$ cat src/rtl/csr_trap_controller.sv
`default_nettype none
// ============================================================================
// Module  : csr_trap_controller
// Brief   : Arbitrates trap-entry, mret and RS CSR writes onto one CSR write
//           port; issues flush/redirect. Define CSR_TRAP_COUNT_EN for trap_count.
// Revision: 1.0
// ============================================================================
module csr_trap_controller #(
    parameter logic [31:0] TRAP_VECTOR = 32'h0000_0100,
    parameter logic [11:0] CAUSE_ADDR  = 12'h001,
    parameter logic [11:0] EPC_ADDR    = 12'h002,
    parameter int          CNT_W       = 8
) (
    input  logic             clk,
    input  logic             reset,
    input  logic             exc_valid,
    input  logic [31:0]      exc_pc,
    input  logic [4:0]       exc_cause,
    output logic             exc_ack,
    input  logic             mret_valid,
    output logic             mret_ack,
    input  logic             csr_wr_valid,
    input  logic [11:0]      csr_wr_addr,
    input  logic [31:0]      csr_wr_data,
    output logic             csr_wr_ready,
    input  logic [31:0]      epc_in,
    output logic             csr_we,
    output logic [11:0]      csr_waddr,
    output logic [31:0]      csr_wdata,
    output logic             flush,
    output logic             redirect_valid,
    output logic [31:0]      redirect_pc,
    output logic             busy,
    output logic [CNT_W-1:0] trap_count
);

    typedef enum logic [2:0] {
        IDLE       = 3'd0,
        SAVE_EPC   = 3'd1,
        SAVE_CAUSE = 3'd2,
        REDIRECT   = 3'd3,
        MRET       = 3'd4
    } state_t;

    state_t      state_q, state_d;
    logic        buf_full_q, buf_full_d;
    logic [11:0] buf_addr_q, buf_addr_d;
    logic [31:0] buf_data_q, buf_data_d;
    logic [31:0] exc_pc_q, exc_pc_d;
    logic [4:0]  exc_cause_q, exc_cause_d;

    always_ff @(posedge clk or posedge reset) begin
        if (reset) begin
            state_q     <= IDLE;
            buf_full_q  <= 1'b0;
            buf_addr_q  <= 12'h000;
            buf_data_q  <= 32'h0;
            exc_pc_q    <= 32'h0;
            exc_cause_q <= 5'h0;
        end else begin
            state_q     <= state_d;
            buf_full_q  <= buf_full_d;
            buf_addr_q  <= buf_addr_d;
            buf_data_q  <= buf_data_d;
            exc_pc_q    <= exc_pc_d;
            exc_cause_q <= exc_cause_d;
        end
    end

    always_comb begin
        state_d        = state_q;
        buf_full_d     = buf_full_q;
        buf_addr_d     = buf_addr_q;
        buf_data_d     = buf_data_q;
        exc_pc_d       = exc_pc_q;
        exc_cause_d    = exc_cause_q;
        exc_ack        = 1'b0;
        mret_ack       = 1'b0;
        csr_wr_ready   = 1'b0;
        csr_we         = 1'b0;
        csr_waddr      = 12'h000;
        csr_wdata      = 32'h0;
        flush          = 1'b0;
        redirect_valid = 1'b0;
        redirect_pc    = 32'h0;

        case (state_q)
            IDLE: begin
                csr_wr_ready = !buf_full_q && !exc_valid;
                if (exc_valid) begin
                    // The pending buffered write is squashed by the coming flush.
                    exc_ack     = 1'b1;
                    exc_pc_d    = exc_pc;
                    exc_cause_d = exc_cause;
                    buf_full_d  = 1'b0;
                    state_d     = SAVE_EPC;
                end else if (buf_full_q) begin
                    csr_we     = 1'b1;
                    csr_waddr  = buf_addr_q;
                    csr_wdata  = buf_data_q;
                    buf_full_d = 1'b0;
                end else begin
                    if (mret_valid) begin
                        mret_ack = 1'b1;
                        state_d  = MRET;
                    end
                    if (csr_wr_valid) begin
                        buf_full_d = 1'b1;
                        buf_addr_d = csr_wr_addr;
                        buf_data_d = csr_wr_data;
                    end
                end
            end
            SAVE_EPC: begin
                csr_we    = 1'b1;
                csr_waddr = EPC_ADDR;
                csr_wdata = exc_pc_q;
                state_d   = SAVE_CAUSE;
            end
            SAVE_CAUSE: begin
                csr_we    = 1'b1;
                csr_waddr = CAUSE_ADDR;
                csr_wdata = {27'b0, exc_cause_q};
                state_d   = REDIRECT;
            end
            REDIRECT: begin
                flush          = 1'b1;
                redirect_valid = 1'b1;
                redirect_pc    = TRAP_VECTOR;
                state_d        = IDLE;
            end
            MRET: begin
                flush          = 1'b1;
                redirect_valid = 1'b1;
                redirect_pc    = epc_in;
                state_d        = IDLE;
            end
            default: state_d = IDLE;
        endcase

        // Outputs are quiet for as long as reset is held, not just after it.
        if (reset) begin
            exc_ack        = 1'b0;
            mret_ack       = 1'b0;
            csr_wr_ready   = 1'b0;
            csr_we         = 1'b0;
            csr_waddr      = 12'h000;
            csr_wdata      = 32'h0;
            flush          = 1'b0;
            redirect_valid = 1'b0;
            redirect_pc    = 32'h0;
        end
    end

    assign busy = !reset && ((state_q != IDLE) || buf_full_q);

`ifdef CSR_TRAP_COUNT_EN
    logic [CNT_W-1:0] trap_cnt_q, trap_cnt_d;

    always_comb begin
        trap_cnt_d = trap_cnt_q;
        if (state_q == REDIRECT && trap_cnt_q != {CNT_W{1'b1}}) begin
            trap_cnt_d = trap_cnt_q + CNT_W'(1);
        end
    end

    always_ff @(posedge clk or posedge reset) begin
        if (reset) begin
            trap_cnt_q <= '0;
        end else begin
            trap_cnt_q <= trap_cnt_d;
        end
    end

    assign trap_count = trap_cnt_q;
`else
    assign trap_count = '0;
`endif

endmodule
`default_nettype wire

$ cat config.mk
export PLATFORM = asap7
export DESIGN_NAME = csr_trap_controller
export DESIGN_NICKNAME = d
export VERILOG_FILES = /design/src/rtl/csr_trap_controller.sv
export SDC_FILE = /design/constraint.sdc
export NUM_CORES = 1
export LEC_CHECK = 0
export ABC_AREA = 1
export BUFFER_PORTS_ARGS = -buffer_cell BUFx2_ASAP7_75t_R
export CORE_ASPECT_RATIO = 0.75
export CORE_MARGIN = 1.5
export CORE_UTILIZATION = 32
export CORNER = TC
export CTS_CLUSTER_DIAMETER = 15
export CTS_CLUSTER_SIZE = 28
export DETAILED_ROUTE_END_ITERATION = 12
export PLACE_DENSITY = 0.66
export SYNTH_ARGS = -nofsm -noshare
export SYNTH_HDL_FRONTEND = slang
export SYNTH_SLANG_ARGS = --single-unit
$ cat constraint.sdc
# times in ps, capacitances in fF
create_clock -name clk -period 260 [get_ports clk]
set_input_delay 13 -clock clk [delete_from_list [all_inputs] [get_ports clk]]
set_output_delay 13 -clock clk [all_outputs]
set_load 3 [all_outputs]
; ---- After elaboration in Yosys (flattened, before gate mapping)
; Cells that the tools add are included.
[classes]
n_eq_ne = 6
n_mux = 33
bitwise = 2
reduce_logical = 13
[op_table]
columns = op, count
row1 = 32-bit 2-to-1 mux, 4
row2 = 32-bit case mux with 3 select lines, 1
row3 = 32-bit case mux with 2 select lines, 1
row4 = 12-bit 2-to-1 mux, 3
row5 = 12-bit case mux with 3 select lines, 1
row6 = 1-bit 2-to-1 mux, 18
row7 = 3-bit 2-to-1 mux, 3
row8 = 3-bit case mux with 3 select lines, 1
row9 = 3-bit by 2-bit equality test with 1-bit output (second input constant), 2
row10 = 3-bit inequality test (second input constant), 2
row11 = 2-bit AND reduction, 2
row12 = 4-bit AND reduction, 1
row13 = 2-bit OR reduction, 2
row14 = 3-bit by 1-bit equality test with 1-bit output (second input constant), 1
row15 = 3-bit equality test (second input constant), 1
row16 = 1-bit logical NOT, 3
row17 = 3-bit logical NOT, 1
row18 = 3-bit nonzero test, 1
row19 = 1-bit logical AND, 2
row20 = 1-bit inverter, 2
row21 = 1-bit case mux with 2 select lines, 1
row22 = 1-bit logical OR, 1
[word_totals]
regBits = 85
inputBits = 118
out_inout_bits = 91
elab_cells = 60

; ---- Logic depth before layout (Yosys ltp)
; Gate-level depths: netlist of the first run.
[depth]
depth_word = 5
ltp_mapped = 8

; ---- Least setup slack after synthesis of the first run
; No wires, ideal clock.
[synth_path]
kind = input-to-output
start = input reset
end = output redirect_pc[24]
arrival_ps = 269.9
slack_ps = -22.9
cell_stages = 3
path_cell_list = INVx1 > BUFx2 > AND3x1
[synth_between]
elab_chain_cells = 1
[synth_lines]
columns = item, line
row1 = from (decl), 15  ; input logic reset,
row2 = 32-bit 2-to-1 mux, 142  ; if (reset) begin
row3 = to (decl), 32  ; output logic [31:0] redirect_pc,
; Every way passes these cells.

; ---- Final worst setup path of the first run
[layout_path]
start = register state_q[2]
end = output exc_ack
[layout_between]
elab_chain_cells = 3
[layout_lines]
columns = item, line
row1 = from (decl), 45  ; state_t state_q, state_d;
row2 = from (signal assigned), 61  ; state_q <= state_d;
row3 = 3-bit logical NOT, 87  ; case (state_q)
row4 = 1-bit 2-to-1 mux, 87
row5 = 1-bit 2-to-1 mux, 142
row6 = to (decl), 19  ; output logic exc_ack,
; Every way passes these cells.

==> key figures, run 1 <==
GRT
  • Vias in the first global route: about 7,500
  • First-pass GRT wire length: between 3000 and 4000 µm
  • GRT overflow: 0
  • Overall global routing resource usage: 7.89%
  • Largest net degree at the start of global routing: 83

Critical path
  • Crit path max fanout: 4
  • Worst path required time: 247 ps
  • Critical path endpoint category: primary output
  • Kind of critical path: flip-flop to primary output
  • Startpoint types: flip-flop
  • Crit path DAT: about 300 ps

Floorplanning
  • Die height: 17.2 µm
  • Die X: 22.0 µm
  • Initial core utilization: 32.4%
  • I/O pins: around 210
  • Core ar.: around 270 µm²
  • Core Rows: 52
  • Die Area: around 380 µm²

Yosys
  • Sequential-to-total area share from yosys stat: a little under two fifths
  • #FFs+latches synth: 85
  • Share of the synthesized area in the top cell type: approximately 37%
  • Biggest area consumer among synthesized cells: DFFASRHQNx1
  • Synth warn: 1
  • Avg Cell Area, Syn: approximately 0.14 µm²
  • Synth area leaders: DFFASRHQNx1 37%, NOR2x2 14%, NAND3x1 6.9%
  • Cell area after synthesis: approximately 86 µm²
  • Post-Syn Instances: 634
  • Yosys cell types: 24

Timing
  • Clock Skew: 3.70 ps
  • Slew Limit Fails: 0
  • Final period utilization: 121%
  • RSZ-0062 raised after global routing: true
  • PnR worst setup slack: -54.3 ps
  • Period minus WS final: roughly 310 ps
  • Final hold vios: 0
  • Slew @ Worst Pin: ~150 ps
  • Worst slew margin: between 50 and 60%
  • # setup viols final: approximately 170
  • Fmax: 3.18 GHz

Drt
  • Residual DRC: 0
  • Post-Route WL: between 2000 and 3000 µm
  • M2 Routed Length: between 1000 and 1500 µm
  • Avg WL per Cell: slightly above 2 µm
  • Via count: slightly below 8,000
  • M3 routed wirelength: 1300 µm
  • M4 Wirelength: 220 µm
  • DRT antenna net count: 0
  • 1st-iter DRT viols: 93
  • Vias per cell: between 5 and 6
  • Pre-antenna DRT Iters: 4

Finish
  • Final core area utilization: about 54%
  • Count of inserted antenna diode cells: 0
  • Synth-to-layout area growth: 67.3%
  • Design area: 144 µm²
  • Filler cells: around 1,200
  • NumNets Final: about 1,300
  • Fraction of layout cells with a size suffix above 1: between 60 and 70%
  • Post-route insts no fill: about 1,300

Clocking
  • Clock Path Buffers: 2
  • Root Buffer Master: BUFx4
  • Clock-pin slew on the worst setup and hold paths: 25 ps
  • Worst-Skew Late Latency: about 66 ps
  • CTS tree: built
  • CTS Buf Count: 9
  • Clk sink count: 85
  • H-tree Lvls: 3

Place
  • Placed Area: about 110 µm²
  • Global placement routability congestion: 0.543
  • IO Port Bufs: 200
  • Placed wire-length estimate: ~1600 µm
  • Cells after DPL: just over 1,000

Pwr
  • Power Density: about 20,000 mW/mm²
  • Peak VDD IR: 8.44 mV
  • Pleak: around 130 nW

Flow run
  • Max-Cap Viols: 0

Hold path
  • Worst hold path class: input pin to async pin

Run status
  • Failing checks: negative setup slack
  • Status: complete, but fails checks
==> area by class of cell <==
type | instances | area [µm²] | area share (%)
Inverter | 107 | 4.81 | 3.33
Timing Repair Buffer | 531 | 48.8 | 33.8
Sequential cell | 85 | 32.2 | 22.3
Tap cell | 104 | 3.03 | 2.10
Clock inverter | 2 | 0.146 | 0.101
Clock buffer | 13 | 1.71 | 1.18
Tie cell | 93 | 4.07 | 2.82
Multi-Input combinational cell | 386 | 49.6 | 34.4
==> cells in the mapped netlist (all sizes together) <==
library cell / instances
AND3: 34
INV: 107
AO21: 11
NOR3: 5
OAI21: 38
BUF: 54
DFFASRHQN: 85
TIELO: 1
OA21: 45
OR3: 1
OR4: 1
AND4: 1
AOI21: 35
NAND2: 62
AND2: 3
NOR2: 113
TIEHI: 1
NAND3: 37
==> metal layers <==
| layer | global-route usage (%) | part of all wire, % | vias up |
|---|---|---|---|
| M7 | 0 | 0 | - |
| M6 | 0 | 0 | 0 |
| M4 | 2.68 | 8.2 | 148 |
| M3 | 15.7 | 48 | 479 |
| M1 | - | - | 2998 |
| M5 | 2.69 | 5.2 | 0 |
| M2 | 17.4 | 38 | 4227 |
==> state kept, by name (all words and copies together), names as in the netlist <==
register     cells
buf_addr_q      12
buf_data_q      32
buf_full_q       1
exc_cause_q      5
exc_pc_q        32
state_q          3
==> metrics by stage <==
step                      hold WS (ps)  TNS [ps]  total power, mW  setup slack [ps]
after floorplan                   17.2      -253             1.80             -6.47
after global placement            35.0         0             2.01              10.4
after detailed placement          35.4         0             2.01              7.39
after CTS                        -7.97     -3859             2.51             -53.2
after global routing              4.35     -6772             2.94             -67.0
final                             6.68     -5010             2.84             -54.3
==> timing repair <==
item | CTS | global route
pin swaps | 12 | 21
gates cloned | 7 | 14
hold endpoints to repair | 128 | 39
setup endpoints to repair | 83 | 163
resized for setup | 142 | 118
hold buffers | 210 | 39
setup buffers | 15 | 17
==> cell families after synthesis <==
kind of cell    count (synthesis)  share of synthesized area (%)
compound gates                129                           16.3
buf+inv                       161                           11.1
flops                          85                           37.3
simple gates                  257                           35.2
other cells                     2                          0.101
==> cell usage in the layout, fill, tap and decap left out, types with 2 or more instances in the layout <==
cell,instances
BUFx2,371
INVx1,100
BUFx3,94
NOR2x2,88
DFFASRHQNx1,85
TIEHIx1,85
OA21x2,45
NAND2x2,39
OAI21x1,38
AOI21x1,35
AND3x1,32
BUFx6f,31
NOR2x1,25
NAND2x1,23
BUFx12f,22
NAND3x1,19
NAND3x2,18
AO21x1,11
BUFx4,10
TIELOx1,8
BUFx10,6
INVx2,5
NOR3x1,5
BUFx16f,5
INVx3,4
AND2x2,3
AND3x4,2
BUFx4f,2
==> worst max-delay path, cell delays in order (launching register included) <==
cell and delay [ps]:
DFFASRHQNx1 72, NAND2x2 25, NOR2x2 20, BUFx6f 25, BUFx6f 19, NAND2x2 14, BUFx12f 21, NOR2x1 9
BUFx3 27
==> power by group <==
group          internal, mW  total (mW)  switching [mW]
clock                 0.126       0.262           0.135
sequential            0.651       0.750          0.0990
combinational         0.848        1.83           0.979
total                  1.62        2.84            1.21
==> final timing paths <==
path | depth (start not counted) | slack, ps | start | to
min in group clk | 6 | 8 | exc_pc[13] | exc_pc_q[13]
max | 8 | -54 | state_q[2] | exc_ack
min reg2reg | 2 | 71 | exc_cause_q[1] | exc_cause_q[1]
max reg2reg | 9 | -34 | state_q[2] | buf_data_q[15]
min | 5 | 7 | reset | state_q[2]
max in group asynchronous | 6 | 92 | reset | exc_pc_q[0]
No activity file was read; power rests on OpenSTA's default activity.
==> run 2: changes to the inputs <==
--- a/config.mk
+++ b/config.mk
@@ -5,7 +5,7 @@
 export SDC_FILE = /design/constraint.sdc
 export NUM_CORES = 1
 export LEC_CHECK = 0
-export ABC_AREA = 1
+export ABC_AREA = 0
 export BUFFER_PORTS_ARGS = -buffer_cell BUFx2_ASAP7_75t_R
 export CORE_ASPECT_RATIO = 0.75
 export CORE_MARGIN = 1.5
@@ -14,7 +14,7 @@
 export CTS_CLUSTER_DIAMETER = 15
 export CTS_CLUSTER_SIZE = 28
 export DETAILED_ROUTE_END_ITERATION = 12
-export PLACE_DENSITY = 0.66
+export PLACE_DENSITY = 0.68
 export SYNTH_ARGS = -nofsm -noshare
 export SYNTH_HDL_FRONTEND = slang
 export SYNTH_SLANG_ARGS = --single-unit
==> run 2 against run 1 <==
  * The run still ends with negative setup slack unresolved
  * First-iteration DRC count is 24% higher
  * Setup slack worse by 14 ps
  * Sequential share of layout area rose by 5.9 points
  * Register-to-register slack improved by 6 ps
  * Die area decreased by 17%
  * Synthesized area is 20% lower
  * Via count shrank 14%
  * Clock skew is 0.082 ps higher
  * Cell count decreased by 19%
==> key figures, run 2 <==
Finish
  • Fraction of layout cells with a size suffix above 1: roughly 58%
  • Synth-to-layout area growth: 64.6%
  • Most frequent cells in the layout: 291 x BUFx2, 91 x INVx1, 85 x DFFASRHQNx1, 85 x TIEHIx1, 65 x BUFx6f
  • Commonest non-fill, non-tap cell in the layout: BUFx2
  • Largest registers: buf_data_q: 32 flops, exc_pc_q: 32 flops, buf_addr_q: 12 flops
  • Post-route insts no fill: between 1,000 and 1,500
  • Count of inserted antenna diode cells: 0
  • NumNets Final: 1,090

Timing
  • Slew Limit Fails: 0
  • Period minus WS final: about 330 ps
  • Final period utilization: 126%
  • # setup viols final: between 100 and 150
  • PnR worst setup slack: -67.9 ps
  • Slew @ Worst Pin: 110 ps
  • RSZ-0062 raised after global routing: true
  • Sum Neg Setup Slack: -5658 ps
  • Worst slew margin: approximately 66%
  • Clock Skew: around 3.8 ps
  • Fmax: 3.05 GHz
  • Final hold vios: 0

Critical path
  • Sum of buffers and inverters on the critical path: 4
  • Critical path endpoint category: primary output
  • Kind of critical path: flip-flop to primary output
  • Max stage delay on crit path: between 60 and 70 ps
  • Slowest-stage cell, CP: DFFASRHQNx1
  • Worst path required time: roughly 250 ps
  • Crit path DAT: roughly 310 ps
  • Startpoint types: flip-flop
  • Top cell by count, worst path: BUFx6f
  • CP cell instances: BUFx6f -> NAND2x2 -> OR5x2 -> BUFx6f -> BUFx6f -> NOR2x1 -> BUFx2
  • Crit path max fanout: 9
  • CP delay by family, top: buffers and inverters

Floorplanning
  • Core Rows: 46
  • Die X: about 20 µm
  • Initial core utilization: 33.0%
  • I/O pins: 209
  • Die height: roughly 16 µm
  • Die Area: around 320 µm²
  • Core ar.: approximately 210 µm²

GRT
  • Overall global routing resource usage: under 10%
  • Vias in the first global route: between 6,000 and 7,000
  • Largest net degree at the start of global routing: 35
  • First-pass GRT wire length: around 3400 µm
  • GRT overflow: 0

Pwr
  • Peak VDD IR: 6.05 mV
  • Pleak: 114 nW
  • Power Density: 19,200 mW/mm²

Drt
  • M2 Routed Length: around 840 µm
  • Vias per cell: between 6 and 7
  • Via count: 6,717
  • Top Metal Used: M5
  • Post-Route WL: around 2300 µm
  • 1st-iter DRT viols: approximately 120
  • DRT antenna net count: 0
  • Residual DRC: 0
  • Avg WL per Cell: around 2.1 µm
  • M4 Wirelength: 261 µm
  • M3 routed wirelength: ~1000 µm
  • Pre-antenna DRT Iters: 4

Yosys
  • Cell area after synthesis: a little under 70 µm²
  • Synth warn: 1
  • Post-Syn Instances: about 500
  • Ys async rst share: 100%
  • Synth area leaders: DFFASRHQNx1 46%, AOI21x1 7.7%, AND4x1 7.2%
  • Most common cell in the netlist: INVx1
  • Share of the synthesized area in the top cell type: 46.4%
  • Post-synth top cells: 92 x INVx1, 85 x DFFASRHQNx1, 49 x AND4x1, 46 x AOI21x1, 38 x OR2x2
  • Yosys cell types: 30
  • Top_reg_cell synth: DFFASRHQNx1
  • Biggest area consumer among synthesized cells: DFFASRHQNx1
  • Avg Cell Area, Syn: roughly 0.14 µm²
  • Sequential-to-total area share from yosys stat: between 40% and 50%
  • #FFs+latches synth: 85

Clocking
  • H-tree Lvls: 3
  • Root Buffer Master: BUFx4
  • Clock Path Buffers: 2
  • Clk sink count: 85
  • CTS Buf Count: 9
  • CTS tree: built
  • Clock-pin slew on the worst setup and hold paths: 27 ps
  • Worst-Skew Late Latency: about 65 ps

Flow run
  • Max-Cap Viols: 0

Place
  • Dpl ws: about 9 ps
  • IO Port Bufs: 200
  • Global placement routability congestion: 0.553
  • Placed wire-length estimate: 1480 µm
  • Cells after DPL: roughly 850

Run status
  • Status: complete, but fails checks
  • Failing checks: negative setup slack

Hold path
  • Worst hold path class: input pin to flip-flop
==> run 2: tightest hold or removal path: stages <==
cell	delay (ps)
BUFx2	15
BUFx2	17
INVx1	6
AND4x1	27
AOI21x1	9
==> run 2: kinds of logic after synthesis <==
logic type             Yosys count  synth area share [%]
buffers and inverters          144                  13.1
AND/OR/NAND/NOR                144                  19.5
XOR/XNOR                         1                 0.231
AO/OA/AOI/OAI                  119                  20.7
other                            2                 0.126
flip-flops                      85                  46.4
==> run 2: final timing paths <==
kind / to / slack (ps) / from / cells after the start
setup / recovery: csr_waddr[10] / -68 / state_q[1] / 7
hold / removal: buf_data_q[21] / 3 / csr_wr_data[21] / 5
setup reg to reg: buf_data_q[20] / -28 / state_q[0] / 8
hold reg to reg: buf_data_q[3] / 57 / buf_data_q[3] / 1
max in group asynchronous: buf_addr_q[11] / 192 / reset / 4
min in group asynchronous: buf_data_q[31] / 17 / reset / 4
==> run 2: metal layers <==
metal / vias to the layer above / track usage [%]
M1: 2476 / -
M2: 3603 / 18.2
M3: 497 / 16.2
M4: 141 / 3.51
M5: 0 / 3.09
M6: 0 / 0
M7: - / 0
==> run 2: cell type report <==
class / count / area, µm²
timing repair buffer: 425 / 39.3
clock inverter: 5 / 0.423
clock buffer: 11 / 1.17
sequential: 85 / 32.2
inverter: 94 / 4.18
tie: 93 / 4.07
tap: 92 / 2.68
fill: 1032 / 96.2
multi-input combinational: 264 / 30.4
==> run 2: per-stage QoR <==
| stage | utilization, % | hold slack (ps) | cell area [µm²] | power, mW |
|---|---|---|---|---|
| CTS | 52.1 | 0.603 | 110 | 2.06 |
| detailed placement | 41.9 | 38.2 | 88.3 | 1.68 |
| finish | 54.3 | 3.18 | 114 | 2.20 |
| floorplan | - | 15.3 | 73.5 | 1.52 |
| global route | 54.3 | -0.495 | 114 | 2.27 |
| global placement | 41.9 | 37.9 | 88.3 | 1.67 |
==> run 2: what timing repair did <==
item,CTS,global route
setup buffers,12,16
hold endpoints to repair,105,2
pin swaps,35,21
hold buffers,159,2
endpoints found under the setup margin,83,166
gates cloned,8,10
resized for setup,179,59
==> run 2: power breakdown <==
group	total, mW	switching [mW]	internal (mW)
Clock	0.230	0.141	0.0883
Combinational	1.14	0.487	0.652
Sequential	0.828	0.155	0.673
Total	2.20	0.783	1.41
